This design was run with modified .lib files in place of the original ASAP7 PDK's. Gate delays, capacitances and power were changed (see the excerpt below), so these are not the results of the original ASAP7. The PDK's .lef, .gds and wire RC files are unchanged.

--- src/rtl/mips_pkg.sv ---
// Shared MIPS front-end definitions: reset vector, NOP encoding, jump selects
// and the fetch FSM state type.
package mips_pkg;

    localparam logic [31:0] RESET_PC  = 32'h0000_0000;
    localparam logic [31:0] NOP_INSTR = 32'h0000_0000;

    localparam logic [1:0] JMP_SEQ = 2'b00;
    localparam logic [1:0] JMP_JR  = 2'b01;
    localparam logic [1:0] JMP_J   = 2'b10;

    typedef enum logic [1:0] {
        FETCH = 2'd0,
        DROP  = 2'd1,
        HOLD  = 2'd2
    } fetch_state_t;

endpackage

--- src/rtl/if_next_pc.sv ---
// Combinational next-PC selection: sequential pc+4 or the redirect target,
// with jr over j/jal over a taken branch.
module if_next_pc
    import mips_pkg::*;
(
    input  logic [31:0] pc,
    input  logic        branch_taken,
    input  logic [1:0]  jump,
    input  logic [31:0] branch_target,
    input  logic [31:0] jump_target,
    input  logic [31:0] jr_target,
    output logic [31:0] pc_plus4,
    output logic        take,
    output logic [31:0] target
);

    // Plain 32-bit add: the address wraps past 0xFFFF_FFFC by design.
    assign pc_plus4 = pc + 32'd4;
    assign take     = branch_taken | (jump != JMP_SEQ);

    // NOTE: every branch of this block assigns target, so no latch is inferred.
    always_comb begin
        if (jump == JMP_JR)
            target = jr_target;
        else if (jump == JMP_J)
            target = jump_target;
        else if (branch_taken)
            target = branch_target;
        else
            target = pc_plus4;
    end

endmodule

--- src/rtl/if_stage.sv ---
// Instruction fetch stage: PC, fetch FSM (FETCH/DROP/HOLD), hold buffer, IF/ID.
// Optional stall/flush counters when IF_STAGE_PERF_CNT_EN is defined.
module if_stage
    import mips_pkg::*;
(
    input  logic        clk,
    input  logic        rst,
    input  logic        pc_write,
    input  logic        ifid_write,
    input  logic        if_flush,
    input  logic        branch_taken,
    input  logic [31:0] branch_target,
    input  logic [1:0]  jump,
    input  logic [31:0] jump_target,
    input  logic [31:0] jr_target,
    output logic        imem_req,
    output logic [31:0] imem_addr,
    input  logic        imem_ready,
    input  logic [31:0] imem_rdata,
    output logic [31:0] ifid_instr,
    output logic [31:0] ifid_pc_plus4,
    output logic        ifid_valid,
    output logic [31:0] pc
`ifdef IF_STAGE_PERF_CNT_EN
    ,
    output logic [31:0] stall_cnt,
    output logic [31:0] flush_cnt
`endif
);

    fetch_state_t state_q, state_d;
    logic [31:0]  pc_q, pc_d;
    logic [31:0]  hold_q, hold_d;
    logic [31:0]  drop_addr_q, drop_addr_d;

    logic         ifid_load;
    logic [31:0]  ifid_instr_d, ifid_pc4_d;
    logic         ifid_valid_d;

    logic         advance, redirect, squash, take;
    logic [31:0]  pc_plus4, target;

    if_next_pc u_next_pc (
        .pc            (pc_q),
        .branch_taken  (branch_taken),
        .jump          (jump),
        .branch_target (branch_target),
        .jump_target   (jump_target),
        .jr_target     (jr_target),
        .pc_plus4      (pc_plus4),
        .take          (take),
        .target        (target)
    );

    assign advance  = pc_write & ifid_write;
    assign redirect = advance & take;
    assign squash   = redirect & if_flush;

    assign pc        = pc_q;
    assign imem_req  = ~rst & (state_q != HOLD);
    // DROP keeps presenting the abandoned address until memory answers it.
    assign imem_addr = (state_q == DROP) ? drop_addr_q : pc_q;

    always_comb begin
        state_d      = state_q;
        pc_d         = pc_q;
        hold_d       = hold_q;
        drop_addr_d  = drop_addr_q;
        ifid_load    = 1'b0;
        ifid_instr_d = NOP_INSTR;
        ifid_pc4_d   = ifid_pc_plus4;
        ifid_valid_d = 1'b0;

        unique case (state_q)
            FETCH: begin
                if (imem_ready && !advance) begin
                    hold_d  = imem_rdata;
                    state_d = HOLD;
                end else if (imem_ready) begin
                    ifid_load = 1'b1;
                    if (!squash) begin
                        ifid_instr_d = imem_rdata;
                        ifid_pc4_d   = pc_plus4;
                        ifid_valid_d = 1'b1;
                    end
                    pc_d = redirect ? target : pc_plus4;
                end else if (advance) begin
                    ifid_load = 1'b1;
                    if (redirect) begin
                        pc_d        = target;
                        drop_addr_d = pc_q;
                        state_d     = DROP;
                    end
                end
            end

            DROP: begin
                if (advance) begin
                    ifid_load = 1'b1;
                    if (redirect)
                        pc_d = target;
                end
                if (imem_ready)
                    state_d = FETCH;
            end

            HOLD: begin
                if (advance) begin
                    ifid_load = 1'b1;
                    if (!squash) begin
                        ifid_instr_d = hold_q;
                        ifid_pc4_d   = pc_plus4;
                        ifid_valid_d = 1'b1;
                    end
                    pc_d    = redirect ? target : pc_plus4;
                    hold_d  = NOP_INSTR;
                    state_d = FETCH;
                end
            end

            default: state_d = FETCH;
        endcase
    end

    // NOTE: sequential state uses non-blocking assignments so every register
    // samples the pre-edge values regardless of statement order.
    always_ff @(posedge clk) begin
        if (rst) begin
            state_q     <= FETCH;
            pc_q        <= RESET_PC;
            // NOTE: the hold buffer is reset too, so a stale word can never
            // surface after reset even though it is only a data register.
            hold_q      <= NOP_INSTR;
            drop_addr_q <= RESET_PC;
        end else begin
            state_q     <= state_d;
            pc_q        <= pc_d;
            hold_q      <= hold_d;
            drop_addr_q <= drop_addr_d;
        end
    end

    always_ff @(posedge clk) begin
        if (rst) begin
            ifid_instr    <= NOP_INSTR;
            ifid_pc_plus4 <= '0;
            ifid_valid    <= 1'b0;
        end else if (ifid_load) begin
            ifid_instr    <= ifid_instr_d;
            ifid_pc_plus4 <= ifid_pc4_d;
            ifid_valid    <= ifid_valid_d;
        end
    end

`ifdef IF_STAGE_PERF_CNT_EN
    always_ff @(posedge clk) begin
        if (rst) begin
            stall_cnt <= '0;
            flush_cnt <= '0;
        end else begin
            if (!advance && stall_cnt != 32'hFFFF_FFFF)
                stall_cnt <= stall_cnt + 32'd1;
            if (squash && flush_cnt != 32'hFFFF_FFFF)
                flush_cnt <= flush_cnt + 32'd1;
        end
    end
`endif

endmodule

--- config.mk ---
export PLATFORM = asap7
export DESIGN_NAME = if_stage
export DESIGN_NICKNAME = d
export VERILOG_FILES = /design/src/rtl/mips_pkg.sv /design/src/rtl/if_next_pc.sv /design/src/rtl/if_stage.sv
export SDC_FILE = /design/constraint.sdc
export NUM_CORES = 1
export LEC_CHECK = 0
export CAP_MARGIN = 20
export CORE_ASPECT_RATIO = 1.75
export CORE_MARGIN = 1
export CORE_UTILIZATION = 50
export CORNER = TC
export DETAILED_ROUTE_END_ITERATION = 8
export DONT_BUFFER_PORTS = 1
export PLACE_DENSITY = 0.68
export SYNTH_ARGS = -nofsm -noshare
export SYNTH_HDL_FRONTEND = slang
export SYNTH_SLANG_ARGS = --single-unit
export TC_NLDM_LIB_FILES = /design/modified/asap7sc7p5t_AO_RVT_TT_nldm_211120.lib /design/modified/asap7sc7p5t_INVBUF_RVT_TT_nldm_220122.lib /design/modified/asap7sc7p5t_OA_RVT_TT_nldm_211120.lib /design/modified/asap7sc7p5t_SIMPLE_RVT_TT_nldm_211120.lib /design/modified/asap7sc7p5t_SEQ_RVT_TT_nldm_220123.lib
--- constraint.sdc ---
# times in ps, capacitances in fF
create_clock -name clk -period 930 [get_ports clk]
set_input_delay 93 -clock clk [delete_from_list [all_inputs] [get_ports clk]]
set_output_delay 93 -clock clk [all_outputs]
set_load 5 [all_outputs]
--- asap7_excerpts/config.mk ---
# Some lines of asap7/config.mk
# A value set with ?= is a default, which the design's own settings replace.
export DONT_USE_CELLS          = *x1p*_ASAP7* *xp*_ASAP7*
export DONT_USE_CELLS          += SDF* ICG*
export PLACE_DENSITY ?= 0.60
export MIN_ROUTING_LAYER       ?= M2
export MIN_CLK_ROUTING_LAYER   ?= M4
export MAX_ROUTING_LAYER       ?= M7
--- asap7_excerpts/tech.lef ---
# Some lines of asap7/lef/asap7_tech_1x_201209.lef
LAYER M1
  TYPE ROUTING ;
  DIRECTION VERTICAL ;
  PITCH 0.036 ;
  WIDTH 0.018 ;
END M1
LAYER M2
  TYPE ROUTING ;
  DIRECTION HORIZONTAL ;
  WIDTH 0.018 ;
  PITCH 0.045 0.036 ;
END M2
LAYER M3
  TYPE ROUTING ;
  DIRECTION VERTICAL ;
  PITCH 0.036 ;
  WIDTH 0.018 ;
END M3
LAYER M4
  TYPE ROUTING ;
  DIRECTION HORIZONTAL ;
  PITCH 0.048 ;
  WIDTH 0.024 ;
END M4
LAYER M5
  TYPE ROUTING ;
  DIRECTION VERTICAL ;
  PITCH 0.048 ;
  WIDTH 0.024 ;
END M5
LAYER M6
  TYPE ROUTING ;
  DIRECTION HORIZONTAL ;
  PITCH 0.064 ;
  WIDTH 0.032 ;
END M6
LAYER M7
  TYPE ROUTING ;
  DIRECTION VERTICAL ;
  PITCH 0.064 ;
  WIDTH 0.032 ;
  TYPE ROUTING ;
  DIRECTION VERTICAL ;
END M7
# Some lines of asap7/lef/asap7sc7p5t_28_R_1x_220121a.lef
SITE asap7sc7p5t
  CLASS CORE ;
  SIZE 0.054 BY 0.270 ;
END asap7sc7p5t
--- asap7_excerpts/setRC.tcl ---
# Some lines of asap7/setRC.tcl
# Resistance in kohm and capacitance in fF, per um of wire. Final timing uses extracted values instead.
set_layer_rc -layer M2 -resistance 4.62311E-02 -capacitance 1.84542E-01
set_layer_rc -layer M3 -resistance 3.63251E-02 -capacitance 1.53955E-01
set_layer_rc -layer M4 -resistance 2.03083E-02 -capacitance 1.89434E-01
set_layer_rc -layer M5 -resistance 1.93005E-02 -capacitance 1.71593E-01
set_layer_rc -layer M6 -resistance 1.18619E-02 -capacitance 1.76146E-01
set_layer_rc -layer M7 -resistance 1.25311E-02 -capacitance 1.47030E-01
set_wire_rc -signal -resistance 3.23151E-02 -capacitance 1.73323E-01
set_wire_rc -clock -resistance 5.13971E-02 -capacitance 1.44549E-01
--- asap7_excerpts/modified/cells.lib ---
/* modified .lib (not the original values) */
/* An excerpt, not the whole library; the values are the modified ones that the flow read. Cells:
   for some kinds of gate, the type with the most instances after synthesis (run 1). Some cells of
   the worst setup path after layout (run 1) are included. Delay tables are given for some arcs of
   that path, cut to the rows and columns near its slews and loads. The other tables are samples,
   cut to their first index points. Units and nominal conditions, the same in each file, are given
   once. Everything else is left out. */
/* /design/modified/asap7sc7p5t_AO_RVT_TT_nldm_211120.lib (modified) */
library (asap7sc7p5t_AO_RVT_TT_nldm_211120) {
  delay_model : table_lookup;
  capacitive_load_unit (1,ff);
  leakage_power_unit : "1pW";
  time_unit : "1ps";
  voltage_unit : "1V";
  nom_voltage : 0.7;
  lu_table_template (delay_template_7x7_x1) {
    variable_1 : input_net_transition;
    variable_2 : total_output_net_capacitance;
  }
  cell (AO21x1_ASAP7_75t_R) {
    area : 0.08748;
    leakage_power () {
      value : 110.413;
    }
    pin (Y) {
      direction : output;
      function : "(A1 * A2) + (B)";
    }
    pin (A1) {
      direction : input;
      capacitance : 0.489302;
    }
    pin (A2) {
      direction : input;
      capacitance : 0.501618;
    }
    pin (B) {
      direction : input;
      capacitance : 0.502249;
    }
  }
  cell (AOI21x1_ASAP7_75t_R) {
    area : 0.11664;
    pin (Y) {
      direction : output;
      function : "(!A1 * !B) + (!A2 * !B)";
      timing () {
        related_pin : "A2";
        timing_sense : negative_unate;
        timing_type : combinational;
        cell_fall (delay_template_7x7_x1) {
          index_1 ("80, 160, 320");
          index_2 ("5.76, 11.52");
          values ( \
            "35.0658, 51.4991", \
            "45.5637, 65.4794", \
            "59.5989, 85.5101" \
          );
        }
      }
    }
    pin (A1) {
      direction : input;
      capacitance : 0.979018;
    }
    pin (A2) {
      direction : input;
      capacitance : 0.847694;
    }
    pin (B) {
      direction : input;
      capacitance : 0.998246;
    }
  }
}
/* /design/modified/asap7sc7p5t_INVBUF_RVT_TT_nldm_220122.lib (modified) */
library (asap7sc7p5t_INVBUF_RVT_TT_nldm_211120) {
  lu_table_template (delay_template_7x7_x1) {
    variable_1 : input_net_transition;
    variable_2 : total_output_net_capacitance;
  }
  power_lut_template (power_template_7x7_x1) {
    variable_1 : input_transition_time;
    variable_2 : total_output_net_capacitance;
  }
  cell (BUFx2_ASAP7_75t_R) {
    area : 0.0729;
    leakage_power () {
      value : 129.605;
    }
    pin (Y) {
      direction : output;
      function : "A";
      internal_power () {
        related_pin : "A";
        rise_power (power_template_7x7_x1) {
          index_1 ("5, 10");
          index_2 ("1.44, 2.88");
          values ( \
            "0.107752, 0.112904", \
            "0.105492, 0.110217" \
          );
        }
      }
    }
    pin (A) {
      direction : input;
      capacitance : 0.683877;
    }
  }
  cell (BUFx3_ASAP7_75t_R) {
    area : 0.08748;
    pin (Y) {
      direction : output;
      function : "A";
      timing () {
        related_pin : "A";
        timing_sense : positive_unate;
        timing_type : combinational;
        cell_fall (delay_template_7x7_x1) {
          index_1 ("40, 80");
          index_2 ("23.04, 46.08");
          values ( \
            "84.2798, 123.534", \
            "98.9241, 138.195" \
          );
        }
      }
    }
    pin (A) {
      direction : input;
      capacitance : 0.805875;
    }
  }
  cell (INVx1_ASAP7_75t_R) {
    area : 0.04374;
    leakage_power () {
      value : 65.9949;
    }
    pin (Y) {
      direction : output;
      function : "!A";
      timing () {
        related_pin : "A";
        timing_sense : negative_unate;
        timing_type : combinational;
        cell_fall (delay_template_7x7_x1) {
          index_1 ("80, 160");
          index_2 ("1.44, 2.88, 5.76");
          values ( \
            "27.9871, 39.172, 55.6281", \
            "36.8619, 52.3513, 75.1994" \
          );
        }
      }
    }
    pin (A) {
      direction : input;
      capacitance : 0.762511;
    }
  }
}
/* /design/modified/asap7sc7p5t_OA_RVT_TT_nldm_211120.lib (modified) */
library (asap7sc7p5t_OA_RVT_TT_nldm_211120) {
  lu_table_template (delay_template_7x7_x1) {
    variable_1 : input_net_transition;
    variable_2 : total_output_net_capacitance;
  }
  power_lut_template (power_template_7x7_x1) {
    variable_1 : input_transition_time;
    variable_2 : total_output_net_capacitance;
  }
  cell (OA211x2_ASAP7_75t_R) {
    area : 0.11664;
    leakage_power () {
      value : 172.706;
    }
    pin (Y) {
      direction : output;
      function : "(A1 * B * C) + (A2 * B * C)";
      timing () {
        related_pin : "A1";
        timing_sense : positive_unate;
        timing_type : combinational;
        cell_rise (delay_template_7x7_x1) {
          index_1 ("5, 10");
          index_2 ("1.44, 2.88, 5.76");
          values ( \
            "22.9233, 26.5714, 32.6623", \
            "24.1511, 27.8038, 33.8875" \
          );
        }
      }
      internal_power () {
        related_pin : "C";
        when : "(!A1 * A2 * B)";
        rise_power (power_template_7x7_x1) {
          index_1 ("5, 10");
          index_2 ("1.44, 2.88, 5.76");
          values ( \
            "0.116769, 0.120604, 0.125505", \
            "0.115546, 0.119468, 0.124705" \
          );
        }
      }
    }
    pin (A1) {
      direction : input;
      capacitance : 0.575949;
    }
    pin (A2) {
      direction : input;
      capacitance : 0.609951;
    }
    pin (B) {
      direction : input;
      capacitance : 0.464698;
    }
    pin (C) {
      direction : input;
      capacitance : 0.477256;
    }
  }
}
/* /design/modified/asap7sc7p5t_SIMPLE_RVT_TT_nldm_211120.lib (modified) */
library (asap7sc7p5t_SIMPLE_RVT_TT_nldm_211120) {
  lu_table_template (delay_template_7x7_x1) {
    variable_1 : input_net_transition;
    variable_2 : total_output_net_capacitance;
  }
  cell (AND3x1_ASAP7_75t_R) {
    area : 0.08748;
    leakage_power () {
      value : 87.6612;
    }
    pin (Y) {
      direction : output;
      function : "(A * B * C)";
      timing () {
        related_pin : "A";
        timing_sense : positive_unate;
        timing_type : combinational;
        cell_rise (delay_template_7x7_x1) {
          index_1 ("5, 10, 20");
          index_2 ("0.72, 1.44");
          values ( \
            "27.8171, 32.6207", \
            "29.4627, 34.3264", \
            "33.1027, 37.8266" \
          );
        }
      }
    }
    pin (A) {
      direction : input;
      capacitance : 0.607448;
    }
    pin (B) {
      direction : input;
      capacitance : 0.569605;
    }
    pin (C) {
      direction : input;
      capacitance : 0.568859;
    }
  }
  cell (NAND2x1_ASAP7_75t_R) {
    area : 0.08748;
    leakage_power () {
      value : 94.8849;
    }
    pin (Y) {
      direction : output;
      function : "(!A) + (!B)";
      timing () {
        related_pin : "B";
        timing_sense : negative_unate;
        timing_type : combinational;
        cell_rise (delay_template_7x7_x1) {
          index_1 ("80, 160");
          index_2 ("11.52, 23.04, 46.08");
          values ( \
            "66.6867, 104.689, 180.799", \
            "90.9292, 130.441, 206.763" \
          );
        }
      }
    }
    pin (A) {
      direction : input;
      capacitance : 1.26743;
    }
    pin (B) {
      direction : input;
      capacitance : 1.26762;
    }
  }
  cell (NOR2x1_ASAP7_75t_R) {
    area : 0.08748;
    leakage_power () {
      value : 79.6009;
    }
    pin (Y) {
      direction : output;
      function : "(!A * !B)";
      timing () {
        related_pin : "A";
        timing_sense : negative_unate;
        timing_type : combinational;
        cell_rise (delay_template_7x7_x1) {
          index_1 ("5, 10");
          index_2 ("0.72, 1.44, 2.88");
          values ( \
            "10.5406, 13.727, 20.0043", \
            "12.2483, 15.4599, 21.7698" \
          );
        }
      }
    }
    pin (A) {
      direction : input;
      capacitance : 1.16158;
    }
    pin (B) {
      direction : input;
      capacitance : 1.17993;
    }
  }
  cell (OR3x1_ASAP7_75t_R) {
    area : 0.08748;
    leakage_power () {
      value : 127.435;
    }
    pin (Y) {
      direction : output;
      function : "(A) + (B) + (C)";
      timing () {
        related_pin : "A";
        timing_sense : positive_unate;
        timing_type : combinational;
        cell_rise (delay_template_7x7_x1) {
          index_1 ("5, 10");
          index_2 ("0.72, 1.44");
          values ( \
            "19.4249, 23.8929", \
            "21.8714, 26.331" \
          );
        }
      }
    }
    pin (A) {
      direction : input;
      capacitance : 0.680235;
    }
    pin (B) {
      direction : input;
      capacitance : 0.636021;
    }
    pin (C) {
      direction : input;
      capacitance : 0.63635;
    }
  }
  cell (XNOR2x2_ASAP7_75t_R) {
    area : 0.16038;
    leakage_power () {
      value : 193.96;
    }
    pin (Y) {
      direction : output;
      function : "(A * B) + (!A * !B)";
      timing () {
        related_pin : "A";
        timing_sense : positive_unate;
        timing_type : combinational;
        when : "B";
        cell_rise (delay_template_7x7_x1) {
          index_1 ("5, 10, 20");
          index_2 ("1.44, 2.88, 5.76");
          values ( \
            "22.1207, 25.8538, 32.2649", \
            "23.287, 27.0197, 33.432", \
            "25.5579, 29.2783, 35.6667" \
          );
        }
      }
    }
    pin (A) {
      direction : input;
      capacitance : 1.21582;
    }
    pin (B) {
      direction : input;
      capacitance : 1.17544;
    }
  }
}
/* /design/modified/asap7sc7p5t_SEQ_RVT_TT_nldm_220123.lib (modified) */
library (asap7sc7p5t_SEQ_RVT_TT_nldm_220123) {
  lu_table_template (delay_template_7x7) {
    variable_1 : input_net_transition;
    variable_2 : total_output_net_capacitance;
  }
  power_lut_template (passive_power_template_7x1) {
    variable_1 : input_transition_time;
  }
  cell (DFFHQNx1_ASAP7_75t_R) {
    area : 0.2916;
    leakage_power () {
      value : 181.492;
    }
    pin (QN) {
      direction : output;
      function : "IQN";
      timing () {
        related_pin : "CLK";
        timing_sense : non_unate;
        timing_type : rising_edge;
        cell_rise (delay_template_7x7) {
          index_1 ("20, 40, 80");
          index_2 ("5.76, 11.52, 23.04");
          values ( \
            "120.11, 156.507, 226.811", \
            "128.433, 164.851, 235.13", \
            "139.886, 176.296, 246.58" \
          );
        }
      }
    }
    pin (CLK) {
      direction : input;
      capacitance : 0.498473;
      internal_power () {
        when : "(!D * !QN)";
        fall_power (passive_power_template_7x1) {
          index_1 ("5, 10");
          values ( \
            "0.45907, 0.456324" \
          );
        }
      }
    }
    pin (D) {
      direction : input;
      capacitance : 0.586763;
    }
    ff (IQN,IQNN) {
      clocked_on : "CLK";
      next_state : "!D";
    }
  }
}
(results with the modified .lib)
**Word level (Yosys, flattened, before mapping)**

Index checks and enable logic that the tools add are counted.

- Register bits: 163
- Bits of input ports: 137
- Word-level logic and storage cells: 82

- $add $sub $neg: 1
- Equality and inequality tests: 13
- Muxes and demuxes: 41
- Bitwise logic cells: 8
- Reduce and logical (&&, ||, !) cells: 12

Operators by type and width:

| operator | number |
|---|---|
| 32-bit 2-to-1 mux | 21 |
| 32-bit case mux with 2 select lines | 3 |
| 32-bit case mux with 3 select lines | 1 |
| 32-bit by 3-bit adder with 32-bit output, second input constant | 1 |
| 5-bit AND reduction | 3 |
| 2-bit 2-to-1 mux | 6 |
| 2-bit != test, second input constant | 6 |
| 3-bit != test, second input constant | 3 |
| 1-bit 2-to-1 mux | 7 |
| 2-bit case mux with 3 select lines | 1 |
| 3-bit AND reduction | 2 |
| 1-bit bitwise AND | 4 |
| 2-bit by 1-bit equality test with 1-bit output, second input constant | 2 |
| 2-bit equality test, second input constant | 2 |
| 1-bit case mux with 2 select lines | 2 |
| 2-bit nonzero test | 2 |
| 1-bit NOT | 3 |
| 3-bit nonzero test | 1 |
| 2-bit zero test | 1 |
| 2-bit OR reduction | 1 |
| 1-bit logical AND | 1 |
| 1-bit zero test | 1 |
| 1-bit bitwise OR | 1 |

**Depth between registers and ports, before layout**

Gate-level depths: netlist (run 1).

- Depth after elaboration: 9
- Mapped depth: 9

**By module**

From an unflattened synthesis (run 1), not the netlist that was laid out.

- Cells, all modules: 1368
- Area total of the unflattened synthesis: 162.873 um^2

By module, submodules not included:

| module | instances | cells each | area each (um^2) | seq. area each (um^2) |
|---|---|---|---|---|
| if_stage | 1 | 1082 | 132.634 | 47.531 |
| if_next_pc | 1 | 286 | 30.239 | 0.000 |

**Worst setup path after synthesis (run 1)**

Ideal clock, no wire load.

- Kind: register to register
- From: reg pc_q[3], in the netlist pc[3]
- To: reg pc_q[25], in the netlist pc[25]
- Data arrival time: 499.0 ps
- Required time: 900.9 ps
- Setup slack: 402.0 ps
- Cell stages (with the launch flop): 9
- Buffers on the path: 2
- Clock period less this slack: 528.0 ps
- Cell sequence: DFFHQNx1 OR5x1 BUFx6f OR3x2 BUFx6f OR3x1 XNOR2x2 OA21x2 OA31x2

- Longest elaborated chain between the ends: 9

RTL lines:

| item | line | source |
|---|---|---|
| start, declared | if_stage.sv:32 | `logic [31:0] pc_q, pc_d;` |
| start signal, assigned | if_stage.sv:137 | `pc_q <= pc_d;` |
| 32-bit by 3-bit adder with 32-bit output (*) | if_next_pc.sv:18 | `assign pc_plus4 = pc + 32'd4;` |
| 32-bit 2-to-1 mux | if_next_pc.sv:27 | `else if (branch_taken)` |
| 32-bit 2-to-1 mux | if_next_pc.sv:25 | `else if (jump == JMP_J)` |
| 32-bit 2-to-1 mux | if_next_pc.sv:23 | `if (jump == JMP_JR)` |
| 32-bit 2-to-1 mux | if_stage.sv:89, if_stage.sv:100 |  |
| 32-bit 2-to-1 mux | if_stage.sv:98 | `if (advance) begin` |
| 32-bit 2-to-1 mux | if_stage.sv:79 | `end else if (imem_ready) begin` |
| 32-bit 2-to-1 mux | if_stage.sv:76 | `if (imem_ready && !advance) begin` |
| 32-bit case mux with 3 select lines (*) | if_stage.sv:74 | `unique case (state_q)` |

Every way passes the cells marked *; elsewhere a longest branch is shown, timed or not. The select of a mux whose other input is x is not followed.
A chain may end at the register's enable or synchronous reset.

**Worst setup path after layout (run 1)**

- From: reg state_q[0]
- To: out imem_addr[6]

- Longest elaborated chain between the ends: 2

RTL lines:

| item | line | source |
|---|---|---|
| start, declared | if_stage.sv:31 | `fetch_state_t state_q, state_d;` |
| start signal, assigned | if_stage.sv:136 | `state_q <= state_d;` |
| 2-bit by 1-bit equality test with 1-bit output | if_stage.sv:62 | `assign imem_addr = (state_q == DROP) ? drop_addr_q : pc_q;` |
| 32-bit 2-to-1 mux | if_stage.sv:62 |  |
| end, declared | if_stage.sv:17 | `output logic [31:0] imem_addr,` |

Every way passes these cells.

**Cells and area after synthesis (run 1), for the excerpt's cell types**

Cells by type:

| cell | number | area (um^2) |
|---|---|---|
| DFFHQNx1 | 163 | 47.531 |
| INVx1 | 139 | 6.080 |
| BUFx2 | 123 | 8.967 |
| OA211x2 | 99 | 11.547 |
| AO21x1 | 70 | 6.124 |
| AND3x1 | 59 | 5.161 |
| NAND2x1 | 58 | 5.074 |
| OR3x1 | 42 | 3.674 |
| AOI21x1 | 39 | 4.549 |
| NOR2x1 | 22 | 1.925 |
| XNOR2x2 | 20 | 3.208 |
| BUFx3 | 1 | 0.087 |
| other types (27) | 278 | 32.922 |
| all cells | 1113 | 136.848 |

**Worst setup path after layout (run 1), arc by arc**

Extracted parasitics: loads include the wires, and delays are computed at the effective capacitance, not at the whole load.

- Kind: register to output
- Launch clock arrival: 143.5 ps

Arcs:

| cell | pins | edges | input wire delay (ps) | slew at the input (ps) | fanout | load capacitance (fF) | cell delay (ps) |
|---|---|---|---|---|---|---|---|
| DFFHQNx1 | CLK->QN | rise->rise | 0.0 | 23.3 | 8 | 7.48 | 132.0 |
| INVx1 | A->Y | rise->fall | 0.3 | 119.7 | 2 | 1.78 | 35.4 |
| BUFx3 | A->Y | fall->fall | 0.1 | 43.0 | 36 | 28.05 | 86.3 |
| NAND2x1 | B->Y | fall->rise | 11.7 | 122.9 | 32 | 33.34 | 150.1 |
| AOI21x1 | A2->Y | rise->fall | 7.5 | 272.7 | 1 | 6.41 | 57.2 |

- Data arrival time: 626.5 ps
- Required time: 837.0 ps
- Setup slack: 210.5 ps

(results with the modified .lib)
==> out/qor.yml, run 1 <==
die_h_um: 23.9
core_sq_um: 269
route.final.wire_length_um: 4230
worst_pin_slew_ps: 273
synthArstFlopShare_pct: 0
syn_area_per_cell_sq_um: 0.123
start_util_pct: 50.8
drive_gt1_share_pct: 38.7
finalHoldViolCount: 0
clkSinkCount: 163
numCtsBuffers: 17
hp-class: "in2reg"
wl_m2_um: 1180
drtAntennaViolNets: 0
yosysSeqAreaShare_pct: 34.7
drc: 0
yosys.area.top_type: "DFFHQNx1"
peakVddDrop_v: 0.00122
max_stage_delay_ps: 150
final_area_sq_um: 151
p_int_uw: 299
synthCells: 1113
area_growth_syn_to_layout_pct: 10.1
yosys_warnings: 1
routed-wl-m4_um: 543
arrival_ps: 626
finalMaxSlewViolations: 0
io_pins: 267
r2r_cells: 9
synth.distinct_cells: 39
relSlewSlack_pct: 14.8
crit_buf_inv: 2
holdCritStartpoint: "branch_target[5]"
post_drt_wl_per_cell_um: 3.16
drtPass1Iterations: 4
port_buffers: 0
p_leak_nw: 129
synth_flop_cell: "DFFHQNx1"
setup-tns-final_ps: 0
grt_max_degree: 78
path_cells: "INVx1, BUFx3, NAND2x1, AOI21x1"
setup_viol: 0
cts_resized: 0
syn_nets: 1250
pwr-share-comb_pct: 22.3
synth.top_cell.area_share_pct: 34.7
period_share_pct: 77.4
power_frac_seq_pct: 39.2
rows: 80
routed-wl-m3_um: 2240
die-area_sq_um: 346
dp_hpwl_um: 3090
cp-start-kind: "register"
ys_seq_elements: 163
cp-end-kind: "output port"
cts_root_buf: "BUFx8"
worstPathMaxFanout: 36
final_net_count: 1304
max_cap_viol_count: 0
cp_top_family: "simple AND/OR/NAND/NOR gates"
grt_usage_pct: 14.4
grt_overflow_total: 0
power_density_nw_per_um2: 3210
skew_ps: 10.2
synth_area_sq_um: 137
place_area_sq_um: 133
htree_levels: 4
netSwitchingFraction_pct: 38.1
post-cts-setup-buffers: 0
n_antenna_cell: 0
r2r-end: "pc[19]"
path_class: "reg2out"
first_global_vias: 10002
holdPathStages: 4
crit_required_ps: 837
min_to: "pc[5]"
gp_congestion: 0.584
cp_slowest_cell: "NAND2x1"
via_per_inst: 8.45
clk_pin_slew_ps: 24
vias: 11320
cts.path.max_buffers: 2
finalCriticalPeriod_ps: 719
maxClockFrequency_mhz: 1390
insertion_delay_ps: 146
rrSetupSlack_ps: 230
die_w_um: 14.5
drtIter0Drc: 459
timing.rr.start: "state_q[0]"
p_clk_share_pct: 38.5
rsz0062_at_grt: "no"
synth_area_leaders: "DFFHQNx1 35%, OA211x2 8.4%, BUFx2 6.6%"
p_sw_uw: 184
status: "complete, no violations"
cts_tree: "done"
grt_pass1_wl_um: 6010
==> cell usage in the layout (no fill, tap or decap), drive strengths merged, types with 39 or more instances in the layout <==
cell type / instances
OA21: 58
BUF: 184
NAND2: 58
AO32: 39
AOI21: 39
OR3: 43
DFFHQN: 163
AND2: 49
INV: 148
AND3: 59
OA211: 99
AO21: 70
==> Yosys cell counts, types with 2 or more instances <==
| cell | n |
|---|---|
| AND2x2 | 49 |
| AND3x1 | 59 |
| AND4x1 | 9 |
| AND5x1 | 2 |
| AO21x1 | 70 |
| AO221x1 | 38 |
| AO22x1 | 11 |
| AO31x2 | 2 |
| AO32x1 | 39 |
| AOI211x1 | 5 |
| AOI21x1 | 39 |
| AOI221x1 | 3 |
| BUFx2 | 123 |
| BUFx6f | 2 |
| DFFHQNx1 | 163 |
| INVx1 | 139 |
| NAND2x1 | 58 |
| NOR2x1 | 22 |
| NOR3x1 | 2 |
| OA211x2 | 99 |
| OA21x2 | 58 |
| OA22x2 | 12 |
| OA31x2 | 4 |
| OAI21x1 | 4 |
| OAI22x1 | 2 |
| OR2x2 | 11 |
| OR3x1 | 42 |
| OR4x1 | 14 |
| OR5x1 | 2 |
| XNOR2x2 | 20 |
| XOR2x2 | 2 |
==> repair_timing <==
action                     in CTS  in global routing
setup endpoints to repair       0                  0
hold buffers                  153                  2
hold endpoints to repair       97                  2
==> cell type report <==
class / instances / area [sq um]
clock inverters: 9 / 0.642
flip-flops and latches: 163 / 47.5
multi-input cells: 685 / 73.9
fillers: 1423 / 119
clock buffers: 23 / 5.95
inverters: 139 / 6.11
well taps: 160 / 4.67
repair buffers: 161 / 11.9
==> flip-flops by register name, summed over array words and instances (netlist names) <==
signal         cells
drop_addr_q       32
hold_q            32
ifid_instr        32
ifid_pc_plus4     32
pc                32
state_q            2
ifid_valid         1
==> stage by stage <==
step | power, mW | util, % | std cells | hold WS (ps) | setup WS [ps]
final | 0.484 | 55.9 | 1340 | 3.76 | 211
after global placement | 0.292 | 49.3 | 1153 | 84.8 | 318
after detailed placement | 0.292 | 49.3 | 1153 | 85.6 | 314
after CTS | 0.484 | 55.9 | 1338 | 0.474 | 223
after floorplan | 0.282 | - | 1113 | 91.2 | 402
after global routing | 0.496 | 55.9 | 1340 | 0.595 | 198
==> cell families after synthesis <==
| kind of cell | after synthesis | synth area share [%] |
|---|---|---|
| AND/OR/NAND/NOR | 273 | 18.0 |
| buffers and inverters | 265 | 11.3 |
| AO/OA/AOI/OAI | 389 | 33.3 |
| XOR/XNOR | 23 | 2.71 |
| flip-flops | 163 | 34.7 |
==> power groups by stage <==
stage	Combinational (mW)	Sequential (mW)	Clock (mW)
after floorplan	0.0887	0.194	0
after global placement	0.0958	0.196	0
after detailed placement	0.0961	0.196	0
after CTS	0.107	0.189	0.187
after global routing	0.112	0.190	0.194
final	0.108	0.189	0.186
==> layer usage <==
metal	up-vias	share of wire [%]	global-route usage, %
M7	-	0	0
M6	0	0	0
M3	978	53	33.2
M2	6096	28	24.2
M5	2	6.2	5.99
M4	197	13	6.26
M1	4047	-	-
==> worst register-to-register path: cells and delay by family, from the launching register on <==
family          cells  stage delay, ps
simple gates        2             185
compound gates      3             165
flops               1             128
buf+inv             4             202
==> how the worst max path moves through the flow <==
stage                          start      endpoint  depth (start not counted)
after detailed placement  state_q[0]        pc[19]                          7
after global routing      state_q[0]  imem_addr[3]                          4
after CTS                 state_q[0]  imem_addr[6]                          4
after global placement    state_q[0]        pc[19]                          7
final                     state_q[0]  imem_addr[6]                          4
after floorplan                pc[3]        pc[25]                          8
Note: power is estimated with default switching activity, not from simulation.
==> inputs of run 2 (changes only) <==
--- a/config.mk
+++ b/config.mk
@@ -12,7 +12,7 @@
 export CORNER = TC
 export DETAILED_ROUTE_END_ITERATION = 8
 export DONT_BUFFER_PORTS = 1
-export PLACE_DENSITY = 0.68
+export PLACE_DENSITY = 0.7
 export SYNTH_ARGS = -nofsm -noshare
 export SYNTH_HDL_FRONTEND = slang
 export SYNTH_SLANG_ARGS = --single-unit
==> constraint.sdc (replaced) <==
# times in ps, capacitances in fF
create_clock -name clk -period 645 [get_ports clk]
set_input_delay 64.5 -clock clk [delete_from_list [all_inputs] [get_ports clk]]
set_output_delay 64.5 -clock clk [all_outputs]
set_load 5 [all_outputs]
(results with the modified .lib)
==> run 2 against run 1 <==
Against the previous run: global-route usage fell by 0.58 points; worst hold slack got worse by 1.4 ps; core utilization rose by 3.2 points; final cell count rose by 7.8%; critical path type unchanged; largest power group is now clock.
==> out/qor.yml, run 2 (synthesis gave the netlist of run 1 again) <==
power_density_nw_per_um2: 4550
fill_cells: 1381
p_int_uw: 451
setup_viol: 0
first_global_vias: 10611
final-instance-count-excl-fill: 1445
core_sq_um: 269
drtAntennaViolNets: 0
grt_pass1_wl_um: 5880
p_leak_nw: 140
gp_congestion: 0.589
p_clk_share_pct: 39.5
final_util_pct: 59.1
die-area_sq_um: 346
start_util_pct: 50.8
port_buffers: 0
drc: 0
final_common_cell: "BUFx2"
skew_ps: 10.5
path_class: "reg2out"
die_w_um: 14.5
dp.cells: 1161
drtIter0Drc: 379
rsz0062_at_grt: "no"
preCtsSetupSlack_ps: 79.4
place_area_sq_um: 134
period_share_pct: 97.8
grt_max_degree: 69
maxClockFrequency_mhz: 1590
setup-tns-final_ps: 0
regArea_sq_um: 47.6
drive_gt1_share_pct: 43.8
finalCriticalPeriod_ps: 631
final_cell_mix: "253 x BUFx2, 161 x DFFHQNx1, 138 x INVx1"
die_h_um: 23.9
setup_slack_ps: 14.4
grt_overflow_total: 0
cts.path.max_buffers: 2
cp-start-kind: "register"
clk_pin_slew_ps: 25
route.final.wire_length_um: 4050
netSwitchingFraction_pct: 37.8
post-cts-setup-buffers: 0
dp_hpwl_um: 2870
p_sw_uw: 274
via_per_inst: 7.99
status: "complete, no violations"
insertion_delay_ps: 145
final_area_sq_um: 159
cts_root_buf: "BUFx8"
crit_required_ps: 581
worst_pin_slew_ps: 244
drtPass1Iterations: 6
pwr-share-comb_pct: 23.0
rows: 80
finalHoldViolCount: 0
n_antenna_cell: 0
cts_tree: "done"
vias: 11547
io_pins: 267
finalMaxSlewViolations: 0
max_cap_viol_count: 0
htree_levels: 4
power_frac_seq_pct: 37.5
area_growth_syn_to_layout_pct: 16.4
arrival_ps: 566
numCtsBuffers: 17
relSlewSlack_pct: 23.6
clkSinkCount: 163
worstPathMaxFanout: 36
post_drt_wl_per_cell_um: 2.80
peakVddDrop_v: 0.00187
final_net_count: 1409
multi_input_area_sq_um: 73.9
cp-end-kind: "output port"
grt_usage_pct: 13.8
hp-class: "in2reg"
==> run 2: cell type report <==
class	count	area share, %
Timing Repair Buffer	266	12.4
Inverter	139	3.84
Tap cell	160	2.93
Sequential cell	163	29.9
Clock inverter	9	0.430
Multi-Input combinational cell	685	46.4
Clock buffer	23	4.11
==> run 2: critical path, cell delays in order, from the launching register on <==
cell	delay, ps
DFFHQNx2	127
INVx1	39
BUFx6f	68
NAND2x1	55
BUFx6f	73
AOI21x1	43
==> run 2: per-layer routing <==
metal,GRT usage (%),wire [um],vias to the layer above
M7,0,0,-
M6,0,0,0
M5,5.53,220,0
M4,5.53,513,169
M3,31.0,2110,969
M2,24.9,1210,6151
M1,-,-,4258
==> run 2: power groups by stage <==
stage | Combinational, mW | Clock (mW) | Sequential, mW
6_report | 0.167 | 0.286 | 0.272
5_1_grt | 0.173 | 0.297 | 0.272
4_1_cts | 0.164 | 0.287 | 0.271
3_5_place_dp | 0.138 | 0 | 0.282
3_3_place_gp | 0.138 | 0 | 0.281
2_1_floorplan | 0.128 | 0 | 0.279
==> run 2: per-stage QoR <==
step | power [mW] | hold slack, ps
6_report | 0.725 | 2.34
5_1_grt | 0.742 | 0.172
4_1_cts | 0.722 | -30.9
3_5_place_dp | 0.420 | 62.0
3_3_place_gp | 0.419 | 61.4
2_1_floorplan | 0.407 | 78.9
==> run 2: worst paths after layout <==
path                     from                to  slack (ps)  cells after the start
max reg2reg             pc[6]            pc[21]          39                      8
min reg2reg  ifid_pc_plus4[6]  ifid_pc_plus4[6]          96                      2
min             jr_target[23]            pc[23]           2                      6
max                state_q[0]      imem_addr[6]          14                      5
==> run 2: timing repair <==
item,4_1_cts,5_1_grt
endpoints found under the setup margin,0,21
gates resized for setup,0,1
hold endpoints to repair,107,5
hold buffers,240,12
